<file path="config.mk">
export PLATFORM = asap7
export DESIGN_NAME = fdc_dfc_stimulus
export DESIGN_NICKNAME = d
export VERILOG_FILES = /design/src/rtl/fdc_dfc_stimulus.sv
export SDC_FILE = /design/constraint.sdc
export NUM_CORES = 1
export LEC_CHECK = 0
export BUFFER_PORTS_ARGS = -buffer_cell BUFx2_ASAP7_75t_R
export CAP_MARGIN = 20
export CORE_MARGIN = 1.5
export CORE_UTILIZATION = 49
export CORNER = WC
export CTS_CLUSTER_SIZE = 24
export DETAILED_ROUTE_END_ITERATION = 10
export MAX_ROUTING_LAYER = M5
export PLACE_DENSITY = 0.67
export SLEW_MARGIN = 5
export SYNTH_ARGS = -nofsm -noshare
export SYNTH_HDL_FRONTEND = slang
export SYNTH_SLANG_ARGS = --single-unit
</file>
<file path="constraint.sdc">
# times in ps, capacitances in fF
create_clock -name clk -period 490 [get_ports clk]
set_input_delay 98 -clock clk [delete_from_list [all_inputs] [get_ports clk]]
set_output_delay 98 -clock clk [all_outputs]
set_load 10 [all_outputs]
</file>
<file path="src/rtl/fdc_dfc_stimulus.sv">
// Digital-to-frequency stimulus: phase accumulator square wave, reference gate,
// and a per-window rising-edge counter that predicts the FDC result.
module fdc_dfc_stimulus #(
    parameter int ACC_W   = 16,
    parameter int WORD_W  = 5,
    parameter int SHIFT   = 8,
    parameter int REF_DIV = 256
) (
    input  logic              clk,
    input  logic              reset,
    input  logic              enable,
    input  logic [WORD_W-1:0] word_in,
    input  logic              load_valid,
    output logic              load_ready,
    output logic              vco_out,
    output logic              ref_out,
    output logic [WORD_W-1:0] word_active,
    output logic [WORD_W-1:0] cnt_out,
    output logic              cnt_valid,
    output logic              cnt_sat
);

    localparam int RC_W = $clog2(REF_DIV);
    localparam logic [RC_W-1:0]   REF_LAST = RC_W'(REF_DIV - 1);
    localparam logic [WORD_W-1:0] CNT_MAX  = '1;

    typedef enum logic [1:0] {
        S_IDLE = 2'd0,
        S_RUN  = 2'd1,
        S_SWAP = 2'd2
    } state_t;

    state_t            state_q, state_d;
    logic [ACC_W-1:0]  acc_q, acc_d;
    logic [RC_W-1:0]   ref_cnt_q, ref_cnt_d;
    logic              ref_q, ref_d;
    logic              vco_prev_q, vco_prev_d;
    logic [WORD_W-1:0] word_q, word_d;
    logic [WORD_W-1:0] pend_q, pend_d;
    logic [WORD_W-1:0] edge_cnt_q, edge_cnt_d;
    logic              edge_sat_q, edge_sat_d;
    logic [WORD_W-1:0] cnt_out_q, cnt_out_d;
    logic              cnt_sat_q, cnt_sat_d;
    logic              cnt_valid_q, cnt_valid_d;

    logic [ACC_W-1:0]  inc;
    logic [ACC_W:0]    sum;
    logic              xfer;
    logic              ref_wrap;
    logic              rise;
    logic [WORD_W-1:0] cnt_inc;
    logic              sat_inc;

    assign load_ready  = (state_q != S_SWAP);
    assign vco_out     = acc_q[ACC_W-1];
    assign ref_out     = ref_q;
    assign word_active = word_q;
    assign cnt_out     = cnt_out_q;
    assign cnt_valid   = cnt_valid_q;
    assign cnt_sat     = cnt_sat_q;

    always_comb begin
        state_d     = state_q;
        acc_d       = acc_q;
        ref_cnt_d   = ref_cnt_q;
        ref_d       = ref_q;
        vco_prev_d  = vco_prev_q;
        word_d      = word_q;
        pend_d      = pend_q;
        edge_cnt_d  = edge_cnt_q;
        edge_sat_d  = edge_sat_q;
        cnt_out_d   = cnt_out_q;
        cnt_sat_d   = cnt_sat_q;
        cnt_valid_d = 1'b0;

        inc      = ACC_W'({word_q, {SHIFT{1'b0}}});
        sum      = {1'b0, acc_q} + {1'b0, inc};
        xfer     = load_valid & load_ready;
        ref_wrap = (ref_cnt_q == REF_LAST);
        rise     = acc_q[ACC_W-1] & ~vco_prev_q;

        // Count including an edge seen in this cycle, so a window-closing edge is not lost.
        cnt_inc = edge_cnt_q;
        sat_inc = edge_sat_q;
        if (ref_q && rise) begin
            if (edge_cnt_q == CNT_MAX) sat_inc = 1'b1;
            else                       cnt_inc = edge_cnt_q + 1'b1;
        end

        case (state_q)
            S_IDLE: begin
                if (xfer) word_d = word_in;
                if (enable) begin
                    state_d    = S_RUN;
                    acc_d      = '0;
                    ref_cnt_d  = '0;
                    ref_d      = 1'b0;
                    vco_prev_d = 1'b0;
                    edge_cnt_d = '0;
                    edge_sat_d = 1'b0;
                end
            end
            default: begin
                if (!enable) begin
                    state_d    = S_IDLE;
                    acc_d      = '0;
                    ref_cnt_d  = '0;
                    ref_d      = 1'b0;
                    vco_prev_d = 1'b0;
                    pend_d     = '0;
                end else begin
                    acc_d      = sum[ACC_W-1:0];
                    vco_prev_d = acc_q[ACC_W-1];
                    ref_cnt_d  = ref_wrap ? '0 : ref_cnt_q + 1'b1;
                    edge_cnt_d = cnt_inc;
                    edge_sat_d = sat_inc;
                    if (ref_wrap) begin
                        ref_d = ~ref_q;
                        if (ref_q) begin
                            cnt_out_d   = cnt_inc;
                            cnt_sat_d   = sat_inc;
                            cnt_valid_d = 1'b1;
                        end else begin
                            edge_cnt_d = '0;
                            edge_sat_d = 1'b0;
                        end
                    end
                    // Swapping only on carry-out keeps the output free of short pulses.
                    if (state_q == S_SWAP) begin
                        if (sum[ACC_W]) begin
                            word_d  = pend_q;
                            state_d = S_RUN;
                        end
                    end else if (xfer) begin
                        pend_d  = word_in;
                        state_d = S_SWAP;
                    end
                end
            end
        endcase
    end

    always_ff @(posedge clk) begin
        if (reset) begin
            state_q     <= S_IDLE;
            acc_q       <= '0;
            ref_cnt_q   <= '0;
            ref_q       <= 1'b0;
            vco_prev_q  <= 1'b0;
            word_q      <= '0;
            pend_q      <= '0;
            edge_cnt_q  <= '0;
            edge_sat_q  <= 1'b0;
            cnt_out_q   <= '0;
            cnt_sat_q   <= 1'b0;
            cnt_valid_q <= 1'b0;
        end else begin
            state_q     <= state_d;
            acc_q       <= acc_d;
            ref_cnt_q   <= ref_cnt_d;
            ref_q       <= ref_d;
            vco_prev_q  <= vco_prev_d;
            word_q      <= word_d;
            pend_q      <= pend_d;
            edge_cnt_q  <= edge_cnt_d;
            edge_sat_q  <= edge_sat_d;
            cnt_out_q   <= cnt_out_d;
            cnt_sat_q   <= cnt_sat_d;
            cnt_valid_q <= cnt_valid_d;
        end
    end

endmodule

</file>
# Yosys cells after proc, flatten, opt, wreduce, memory -nomap -nowiden
# Cells that the tools add are included.
# op_classes
reduce_logical,11
n_addsub,3
eq_ne,11
muxes,40
n_bitwise,7
# ops
operator,n
5-bit two-way mux,14
16-bit two-way mux,3
8-bit two-way mux,4
16-bit by 13-bit adder with 17-bit output,1
1-bit two-way mux,13
2-bit two-way mux,6
8-bit by 1-bit adder with 8-bit output (second input constant),1
8-bit equality test (second input constant),1
2-bit != test (second input constant),4
4-bit AND reduction,2
3-bit AND reduction,2
2-bit nonzero test,3
5-bit by 1-bit adder with 5-bit output (second input constant),1
5-bit equality test (second input constant),1
1-bit inverter,5
4-bit by 1-bit != test with 1-bit output (second input constant),1
4-bit by 3-bit != test with 1-bit output (second input constant),1
4-bit OR reduction,1
3-bit by 1-bit != test with 1-bit output (second input constant),1
1-bit bitwise AND,2
2-bit equality test (second input constant),1
2-bit zero test,1
2-bit by 1-bit != test with 1-bit output (second input constant),1
2-bit AND reduction,1
1-bit logical AND,1
# word_totals
output_inout_bits,15
reg_bits,51
input_bits,9
word_cells,84

# Depth between registers and ports, before layout
# Gate-level depths: netlist of run 1.
# logic_depth
depth_word,8
depth_mapped,8
ltp_nobuf,8

# Least setup slack after synthesis of run 1
# No wires, ideal clock.
# synth_path
kind,flip-flop to flip-flop
startpoint,register acc_q[15]
endpoint,"register cnt_out_q[3], in the netlist cnt_out[3]"
setup_time_ps,8.5
stages_incl_launch_ff,8
arrival_ps,465.0
path_buffers,1
path_slack_ps,16.5
cell_sequence,DFFHQNx1 > INVx1 > AND4x1 > AND4x1 > AO21x1 > NAND2x1 > OA211x2 > BUFx2
# synth_between
elab_chain_len,3
# synth_rtl
element,line_no,rtl
"start, declared",34,"logic [ACC_W-1:0] acc_q, acc_d;"
"start signal, assigned",146,acc_q <= '0;
"start signal, assigned",159,acc_q <= acc_d;
1-bit bitwise AND,80,rise = acc_q[ACC_W-1] & ~vco_prev_q;
1-bit logical AND,85,if (ref_q && rise) begin
5-bit two-way mux,85,
"end signal, assigned",167,cnt_out_q <= cnt_out_d;
"end, declared",42,"logic [WORD_W-1:0] cnt_out_q, cnt_out_d;"
# Every way passes these cells.
# A chain may end at the register's enable or synchronous reset.

# Worst setup path in the final report of run 1
# layout_path
startpoint,register acc_q[8]
endpoint,register state_q[0]
# layout_between
elab_chain_len,3
# layout_rtl
element,line_no,rtl
16-bit by 13-bit adder with 17-bit output,77,"sum = {1'b0, acc_q} + {1'b0, inc};"
4-bit by 3-bit != test with 1-bit output (no line),n/a,
3-bit AND reduction (no line),n/a,
"end signal, assigned",158,state_q <= state_d;
"end, declared",33,"state_t state_q, state_d;"
# Every way passes these cells.

==> flow_metrics.py, run 1 <==
metrics = {
    "global_routing": {
        "grt-ovfl-total": 0,
        "grt_usage": 0.06987,
        "grt_pass1_wl_um": 946,
        "grt_max_degree": 24,
        "grt_pass1_vias": 2175,
    },
    "cts": {
        "clock_latency_ps": 84,
        "cts.sinks": 43,
        "cts.clk_slew.worst_paths_ps": 63,
        "htreeDepth": 2,
        "cts-hold-fix-buffers": 0,
        "cts_resized": 0,
        "cts_root_buf": "BUFx2",
        "cts_setup_buffers": 0,
        "cts-buffers-inserted": 5,
        "tritoncts": "built",
        "ctsLongestPathBuffers": 2,
    },
    "worst_hold_path": {
        "hp-class": "in -> reg",
        "hold_depth": 2,
    },
    "yosys": {
        "ys_types": 36,
        "synth_seq_cells": 43,
        "ys_seq_area_frac": 0.3577,
        "synthCells": 271,
        "synth_ff_type": "DFFHQNx1",
        "synth_top_area_frac": 0.3577,
        "synth_area_um2": 35.05,
        "async_flop_share": 0,
        "synth_top_cell_by_area": "DFFHQNx1",
        "yosys_warnings": 1,
        "synthTopCellsByArea": "DFFHQNx1 (36%), OA21x2 (6.4%), XNOR2x2 (5.0%)",
        "syn_area_per_cell_um2": 0.1293,
        "syn-num-nets": 281,
    },
    "setup_path": {
        "r2r_cells": 8,
        "cp.depth": 8,
        "crit_chain": "OR2x2, FAx1, INVx1, MAJx2, MAJx2, MAJx2, OAI21x1, AND4x1",
        "critPathMaxFanout": 3,
        "end_kind": "flip-flop",
        "cp_data_arrival_time_ps": 527,
        "crit_buf_inv": 1,
        "path_delay_family": "adder cells",
        "cpPeakStageDelay_ps": 101,
        "cpMostUsedCell": "MAJx2",
        "slowest_stage": "DFFHQNx1",
        "critPathKind": "reg -> reg",
        "worstSetupStartpointType": "flip-flop",
        "required_ps": 552,
    },
    "timing": {
        "rsz0062_at_grt": "false",
        "hold_viol_final": 0,
        "period_share": 0.9494,
        "fin_skew_ps": 8.488,
        "holdWs_ps": 45.56,
        "finalWorstSetupSlack_ps": 24.78,
        "drv_slew": 0,
        "max_freq_mhz": 2150,
        "setup_viol_count_final": 0,
        "period_minus_slack_ps": 465.2,
        "slew_headroom": 0.5783,
        "setup_tns_ps": 0,
        "tightestPinTransition_ps": 135.0,
    },
    "floorplan": {
        "core_um2": 68.23,
        "placementRows": 30,
        "start_util": 0.5137,
        "die_w_um": 11.46,
        "die_height_um": 11.46,
        "die_area_um2": 131.3,
        "io_pins": 24,
    },
    "run_status": {
        "status": "finished clean",
    },
    "routing": {
        "wl_per_cell_um": 1.592,
        "drc_errors": 0,
        "firstDrtPassIters": 3,
        "drtAntennaViolNets": 0,
        "vias_per_cell": 6.439,
        "drt_iter0_markers": 36,
        "routed-via-count": 2286,
        "drt_wl_total_um": 565,
    },
    "job": {
        "drv_cap": 0,
    },
    "finish": {
        "layout_commonest_cell": "DFFHQNx1",
        "layout_common_cells": "DFFHQNx1 (43), BUFx2 (38), INVx1 (33)",
        "final_area_um2": 39.19,
        "area_growth_pct": 11.81,
        "diodes": 0,
        "finalNonFillerCells": 355,
        "fillers": 377,
        "nNetsFinal": 304,
        "drive_gt1_frac": 0.3763,
    },
    "placement": {
        "place_hpwl_um": 420.1,
        "dp_cells": 347,
        "postPlaceCellArea_um2": 37.75,
        "place.gp.congestion": 0.5667,
        "pre_cts_ws_ps": 33.09,
        "io_buffer_count": 23,
    },
    "pwr": {
        "p_per_area_nw_per_um2": 4650,
        "leakage_nw": 498.1,
        "vdd_drop_max_v": 0.001673,
    },
}
[cell type report]
type                    count  area [um2]  area share
flip-flops and latches     43       12.54      0.3199
clock buffers               8       1.443     0.03683
well taps                  60       1.750     0.04464
repair buffers             34       2.522     0.06436
inverters                  34       1.502     0.03832
multi-input cells         176       19.44      0.4959
[worst register-to-register path, stage by stage, from the launching register on]
cell,delay [ps]
DFFHQNx1,101
OR2x2,47
FAx1,43
INVx1,27
MAJx2,54
MAJx2,50
MAJx2,49
OAI21x1,26
AND4x1,48
[worst paths after layout]
path              slack [ps]    endpoint        from
setup / recovery          25  state_q[0]    acc_q[8]
hold / removal            46  state_q[0]      enable
setup reg to reg          25  state_q[0]    acc_q[8]
hold reg to reg           84  cnt_out[4]  cnt_out[4]
[report_power, final]
| group | internal [W] | switching, W | leakage, nW |
|---|---|---|---|
| registers | 0.0000832 | 0.00000161 | 110 |
| clock network | 0.0000470 | 0.0000280 | 28.8 |
| logic | 0.00000866 | 0.0000133 | 359 |
| total | 0.000139 | 0.0000429 | 498 |
[per-layer routing]
metal | wire length [um] | share of wire | vias to the layer above | GRT usage
M1 | - | - | 959 | -
M2 | 243 | 0.43 | 1218 | 0.1239
M3 | 272 | 0.48 | 96 | 0.1056
M4 | 37 | 0.065 | 13 | 0.01793
M5 | 12 | 0.021 | 0 | 0.01326
M6 | 0 | 0 | 0 | -
M7 | 0 | 0 | - | -
[per-stage QoR]
stage | util | total power, W
5_1_grt | 0.5744 | 0.0001865
4_1_cts | 0.5744 | 0.0001834
3_5_place_dp | 0.5532 | 0.0001108
2_1_floorplan | - | 0.0001072
6_report | 0.5744 | 0.0001822
3_3_place_gp | 0.5532 | 0.0001107
[synthesized netlist by cell type, drive strengths merged (2+ instances only)]
cell / number
DFFHQN: 43
INV: 34
OA21: 22
BUF: 18
NAND2: 18
AND3: 15
OR3: 15
AND2: 14
NOR2: 14
XNOR2: 11
AO21: 7
OA211: 7
OAI21: 7
AOI211: 6
OR2: 6
OAI22: 5
AOI21: 4
AOI221: 4
OR4: 4
AND4: 3
AO32: 3
MAJ: 3
AOI22: 2
XOR2: 2
[flip-flops by register name (all words and copies together) (netlist names)]
| name | flops |
|---|---|
| acc_q | 8 |
| cnt_out | 5 |
| cnt_sat | 1 |
| cnt_valid | 1 |
| edge_cnt_q | 5 |
| edge_sat_q | 1 |
| pend_q | 5 |
| ref_cnt_q | 8 |
| ref_out | 1 |
| state_q | 2 |
| vco_prev_q | 1 |
| word_active | 5 |
[logic make-up (layout without fill, tap and decap cells)]
group                      after synthesis  count (layout)  synth area share
adders and majority gates                4               4           0.01705
and+or+nand+nor                         92              92            0.2442
AOI/OAI and AO/OA                       67              67            0.2338
buffers and inverters                   52              76           0.08777
xor gates and xnor gates                13              13           0.05948
DFF                                     43              43            0.3577
No activity file was read; power rests on OpenSTA's default activity.
==> run 2: changes to the inputs <==
--- a/config.mk
+++ b/config.mk
@@ -13,7 +13,7 @@
 export CTS_CLUSTER_SIZE = 24
 export DETAILED_ROUTE_END_ITERATION = 10
 export MAX_ROUTING_LAYER = M5
-export PLACE_DENSITY = 0.67
+export PLACE_DENSITY = 0.72
 export SLEW_MARGIN = 5
 export SYNTH_ARGS = -nofsm -noshare
 export SYNTH_HDL_FRONTEND = slang
==> run 2 against run 1 <==
- fmax down 0.16%
- sequential power about the same
- combinational power about the same
- critical path depth unchanged
- die area unchanged
- clock power down 40%
- setup slack worse by 0.73 ps
- total power down 17%
- clock-buffer cell count down 2
- register-to-register slack about the same
- critical endpoint unchanged
==> flow_metrics.py, run 2 (synthesized netlist as in run 1, its figures left out) <==
metrics = {
    "global_routing": {
        "m4_usage": 0.02032,
        "grt-ovfl-total": 0,
        "use_m3": 0.1109,
        "grt_max_degree": 16,
        "grt_usage": 0.07180,
        "grt_use_m2": 0.1224,
        "grt.busiest_layer": "M2",
        "grt_pass1_wl_um": 980,
        "grt_pass1_vias": 2205,
    },
    "job": {
        "drv_cap": 0,
    },
    "worst_hold_path": {
        "hp-class": "in -> reg",
        "min_to": "cnt_out[4]",
        "min-delay-start": "reset",
        "hold_depth": 2,
    },
    "pwr": {
        "p_per_area_nw_per_um2": 3979,
        "vdd_drop_max_v": 0.001316,
        "power.total_w": 0.0001521,
        "leakage_nw": 475.7,
    },
    "timing": {
        "period_minus_slack_ps": 465.9,
        "rsz0062_at_grt": "false",
        "period_share": 0.9509,
        "slew_headroom": 0.5635,
        "setup_tns_ps": 0,
        "hold_viol_final": 0,
        "tightestPinTransition_ps": 139.7,
        "max_freq_mhz": 2146,
        "drv_slew": 0,
        "setup_viol_count_final": 0,
        "finalWorstSetupSlack_ps": 24.06,
        "fin_skew_ps": 8.674,
    },
    "finish": {
        "reg_top3": "acc_q x8, ref_cnt_q x8",
        "layout_commonest_cell": "DFFHQNx1",
        "nNetsFinal": 301,
        "layout_common_cells": "DFFHQNx1 (43), BUFx2 (36), INVx1 (33)",
        "drive_gt1_frac": 0.3699,
        "area_growth_pct": 9.069,
        "diodes": 0,
        "fillers": 347,
    },
    "setup_path": {
        "critPathMaxFanout": 3,
        "cp_data_arrival_time_ps": 527,
        "worstReg2RegEnd": "state_q[0]",
        "r2r_start": "acc_q[8]",
        "critPathKind": "reg -> reg",
        "r2r_cells": 8,
        "rrSetupSlack_ps": 24,
        "end_kind": "flip-flop",
        "required_ps": 551,
        "worstSetupStartpointType": "flip-flop",
    },
    "cts": {
        "cts_setup_buffers": 0,
        "cts_root_buf": "BUFx2",
        "tritoncts": "built",
        "cts_resized": 0,
        "cts-hold-fix-buffers": 0,
        "cts-buffers-inserted": 5,
        "htreeDepth": 2,
        "cts.sinks": 43,
        "cts.clk_slew.worst_paths_ps": 66,
        "clock_latency_ps": 84,
        "ctsLongestPathBuffers": 2,
    },
    "routing": {
        "vias_per_cell": 6.426,
        "routed-via-count": 2262,
        "drc_errors": 0,
        "drt_wl_total_um": 576,
        "firstDrtPassIters": 2,
        "drt_iter0_markers": 70,
        "wl_per_cell_um": 1.636,
        "drtAntennaViolNets": 0,
    },
    "floorplan": {
        "core_um2": 68.23,
        "die_area_um2": 131.3,
        "die_w_um": 11.46,
        "io_pins": 24,
        "placementRows": 30,
        "start_util": 0.5137,
        "die_height_um": 11.46,
    },
    "placement": {
        "io_buffer_count": 23,
        "pre_cts_ws_ps": 35.19,
        "place.gp.congestion": 0.5981,
        "place_hpwl_um": 429.6,
    },
    "run_status": {
        "status": "finished clean",
    },
}
-- run 2: worst max-delay path by stage --
stage                         start          to  slack (ps)  cells after the start
after floorplan           acc_q[15]  cnt_out[3]          17                      7
after global placement     acc_q[8]  state_q[0]          41                      8
after detailed placement   acc_q[8]  state_q[0]          35                      8
after CTS                  acc_q[8]  state_q[0]          22                      8
after global routing       acc_q[8]  state_q[0]          12                      8
final                      acc_q[8]  state_q[0]          24                      8
-- run 2: routing by layer --
layer  part of all wire  wire length (um)  vias up
M7                    0                 0        -
M6                    0                 0        0
M5                0.019                11        0
M4                0.073                42       12
M3                 0.49               281       97
M2                 0.42               240     1200
M1                    -                 -      953
-- run 2: through the flow --
stage          cells  utilization  instance area [um2]  hold WS (ps)
2_1_floorplan    271            -                35.05         82.62
3_3_place_gp     344       0.5494                37.49         85.81
3_5_place_dp     344       0.5494                37.49         86.10
4_1_cts          352       0.5603                38.23         43.87
5_1_grt          352       0.5603                38.23         41.42
6_report         352       0.5603                38.23         45.19
-- run 2: power breakdown --
group	internal (W)	switching (W)
Sequential	0.0000832	0.00000170
Clock	0.0000169	0.0000281
Combinational	0.00000847	0.0000133
Total	0.000109	0.0000431
-- run 2: layout make-up --
cell class                      instances  area [um2]  area share
Tap cell                               60       1.750     0.04577
Inverter                               34       1.502     0.03928
Sequential cell                        43       12.54      0.3280
Clock inverter                          2      0.1750    0.004577
Multi-Input combinational cell        176       19.44      0.5084
Clock buffer                            6      0.5686     0.01487
Timing Repair Buffer                   31       2.260     0.05912
-- run 2: worst max-delay path, cell delays in order (launching register included) --
cell	delay (ps)
DFFHQNx1	101
OR2x2	47
FAx1	44
INVx1	27
MAJx2	54
MAJx2	50
MAJx2	49
OAI21x1	25
AND4x1	48
==> run 3: changes to the inputs <==
==> constraint.sdc (replaced) <==
# times in ps, capacitances in fF
create_clock -name clk -period 490 [get_ports clk]
set_input_delay 24.5 -clock clk [delete_from_list [all_inputs] [get_ports clk]]
set_output_delay 24.5 -clock clk [all_outputs]
set_load 10 [all_outputs]
==> run 3 against run 2 <==
- die area unchanged
- clock power rose by 32%
- flip-flop and latch count did not move
- global-route usage up 0.24 points
- cell count increased by 2.6%
- sequential share of layout area is 0.83 points lower
- worst hold slack got worse by 34 ps
- clock-buffer cell count increased by 2
- clock skew is 0.37 ps higher
- wire length rose by 2.1%
- fmax is 0.88% lower
- total power is 10% higher
- largest power group unchanged
==> flow_metrics.py, run 3 (synthesized netlist as in run 1, its figures left out) <==
metrics = {
    "timing": {
        "tightestPinTransition_ps": 197.4,
        "setup_viol_count_final": 0,
        "setup_tns_ps": 0,
        "period_share": 0.9593,
        "drv_slew": 0,
        "rsz0062_at_grt": "false",
        "max_freq_mhz": 2127,
        "fin_skew_ps": 9.049,
        "slew_headroom": 0.3832,
        "period_minus_slack_ps": 470.1,
        "hold_viol_final": 0,
    },
    "pwr": {
        "p_per_area_nw_per_um2": 4277,
        "vdd_drop_max_v": 0.001596,
        "leakage_nw": 492.2,
    },
    "setup_path": {
        "cpPeakStageDelay_ps": 105,
        "worstSetupStartpointType": "flip-flop",
        "cpMostUsedCell": "AND2x4",
        "end_kind": "flip-flop",
        "cp-startpoint": "ref_cnt_q[1]",
        "crit_chain": "OR4x2, OR4x1, OAI21x1, AND2x4, OAI22x1, AND2x4",
        "critPathKind": "reg -> reg",
        "required_ps": 574,
        "slowest_stage": "DFFHQNx1",
        "r2r_cells": 6,
        "cp_data_arrival_time_ps": 554,
        "rrSetupSlack_ps": 20,
        "critPathMaxFanout": 8,
        "r2r_start": "ref_cnt_q[1]",
        "worstReg2RegEnd": "edge_sat_q",
    },
    "finish": {
        "layout_common_cells": "BUFx2 (46), DFFHQNx1 (43), INVx1 (33)",
        "reg_top3": "acc_q x8, ref_cnt_q x8",
        "diodes": 0,
        "layout_commonest_cell": "BUFx2",
        "final_area_um2": 39.22,
        "drive_gt1_frac": 0.3887,
        "fin_util": 0.5748,
        "finalNonFillerCells": 361,
        "nNetsFinal": 310,
        "area_growth_pct": 11.90,
    },
    "run_status": {
        "status": "finished clean",
    },
    "floorplan": {
        "die_height_um": 11.46,
        "placementRows": 30,
        "start_util": 0.5137,
        "core_um2": 68.23,
        "die_area_um2": 131.3,
        "io_pins": 24,
        "die_w_um": 11.46,
    },
    "cts": {
        "clock_latency_ps": 83,
        "tritoncts": "built",
        "cts.clk_slew.worst_paths_ps": 65,
        "ctsLongestPathBuffers": 2,
        "htreeDepth": 2,
        "cts.sinks": 43,
        "cts_root_buf": "BUFx2",
        "cts_setup_buffers": 0,
        "cts-buffers-inserted": 5,
    },
    "routing": {
        "drtAntennaViolNets": 0,
        "vias_per_cell": 6.562,
        "wl_per_cell_um": 1.629,
        "drt_iter0_markers": 58,
        "drc_errors": 0,
        "drt_wl_total_um": 588,
        "firstDrtPassIters": 2,
        "routed-via-count": 2369,
    },
    "global_routing": {
        "grt_max_degree": 18,
        "grt_usage": 0.07417,
        "grt_pass1_wl_mm": 1.022,
        "grt_pass1_vias": 2284,
        "grt-ovfl-total": 0,
    },
    "worst_hold_path": {
        "hp-class": "in -> reg",
        "min_to": "state_q[1]",
        "hold_depth": 4,
        "min-delay-start": "load_valid",
    },
    "placement": {
        "place.gp.congestion": 0.5943,
        "place_hpwl_um": 426,
        "postPlaceCellArea_um2": 37.34,
        "io_buffer_count": 23,
        "dp_cells": 342,
    },
    "job": {
        "drv_cap": 0,
    },
}
## run 3: cell count changes in the layout (fill, tap and decap cells not counted), sizes merged
cell  delta
INV      -2
BUF     +11
## run 3: how the worst max path moves through the flow
| stage | end | slack (ps) | cells past startpoint |
|---|---|---|---|
| after floorplan | cnt_out[3] | 17 | 7 |
| after global placement | state_q[0] | 39 | 8 |
| after detailed placement | state_q[0] | 33 | 8 |
| after CTS | state_q[0] | 20 | 8 |
| after global routing | state_q[0] | 4 | 8 |
| final | edge_sat_q | 20 | 6 |
## run 3: critical path, delay by kind of cell (launching register included)
kind	cells	cell delay (ps)
AND/OR/NAND/NOR	4	269
flip-flops	1	105
AO/OA/AOI/OAI	2	95
## run 3: report_power, final
part / switching [W] / internal (W)
combinational: 0.0000136 / 0.00000918
sequential: 0.00000168 / 0.0000832
clock: 0.0000272 / 0.0000325
total: 0.0000424 / 0.000125
## run 3: what timing repair did
action	in CTS	in global routing
endpoints found under the hold margin	19	0
endpoints found under the setup margin	0	0
hold buffers	11	0
resized for setup	0	0
## run 3: layout make-up
cell class                      count  area [um2]
Multi-Input combinational cell    176       19.44
Clock buffer                        8       1.079
Fill cell                         355       29.01
Sequential cell                    43       12.54
Tap cell                           60       1.750
Inverter                           34       1.502
Timing Repair Buffer               40       2.916
## run 3: per-layer routing
metal	global-route usage	routed length, um	vias up
M4	0.02122	42	16
M2	0.1294	256	1284
M1	-	-	971
M7	-	0	-
M6	-	0	0
M3	0.1109	276	98
M5	0.01572	13	0
## run 3: per-stage QoR
step           hold slack, ps  power [W]  setup slack [ps]
6_report                11.04  0.0001677             19.92
5_1_grt                 9.613  0.0001724             4.077
4_1_cts                 6.679  0.0001688             20.19
3_5_place_dp            72.45  0.0001104             33.31
3_3_place_gp            72.28  0.0001103             39.08
2_1_floorplan           39.25  0.0001072             16.52
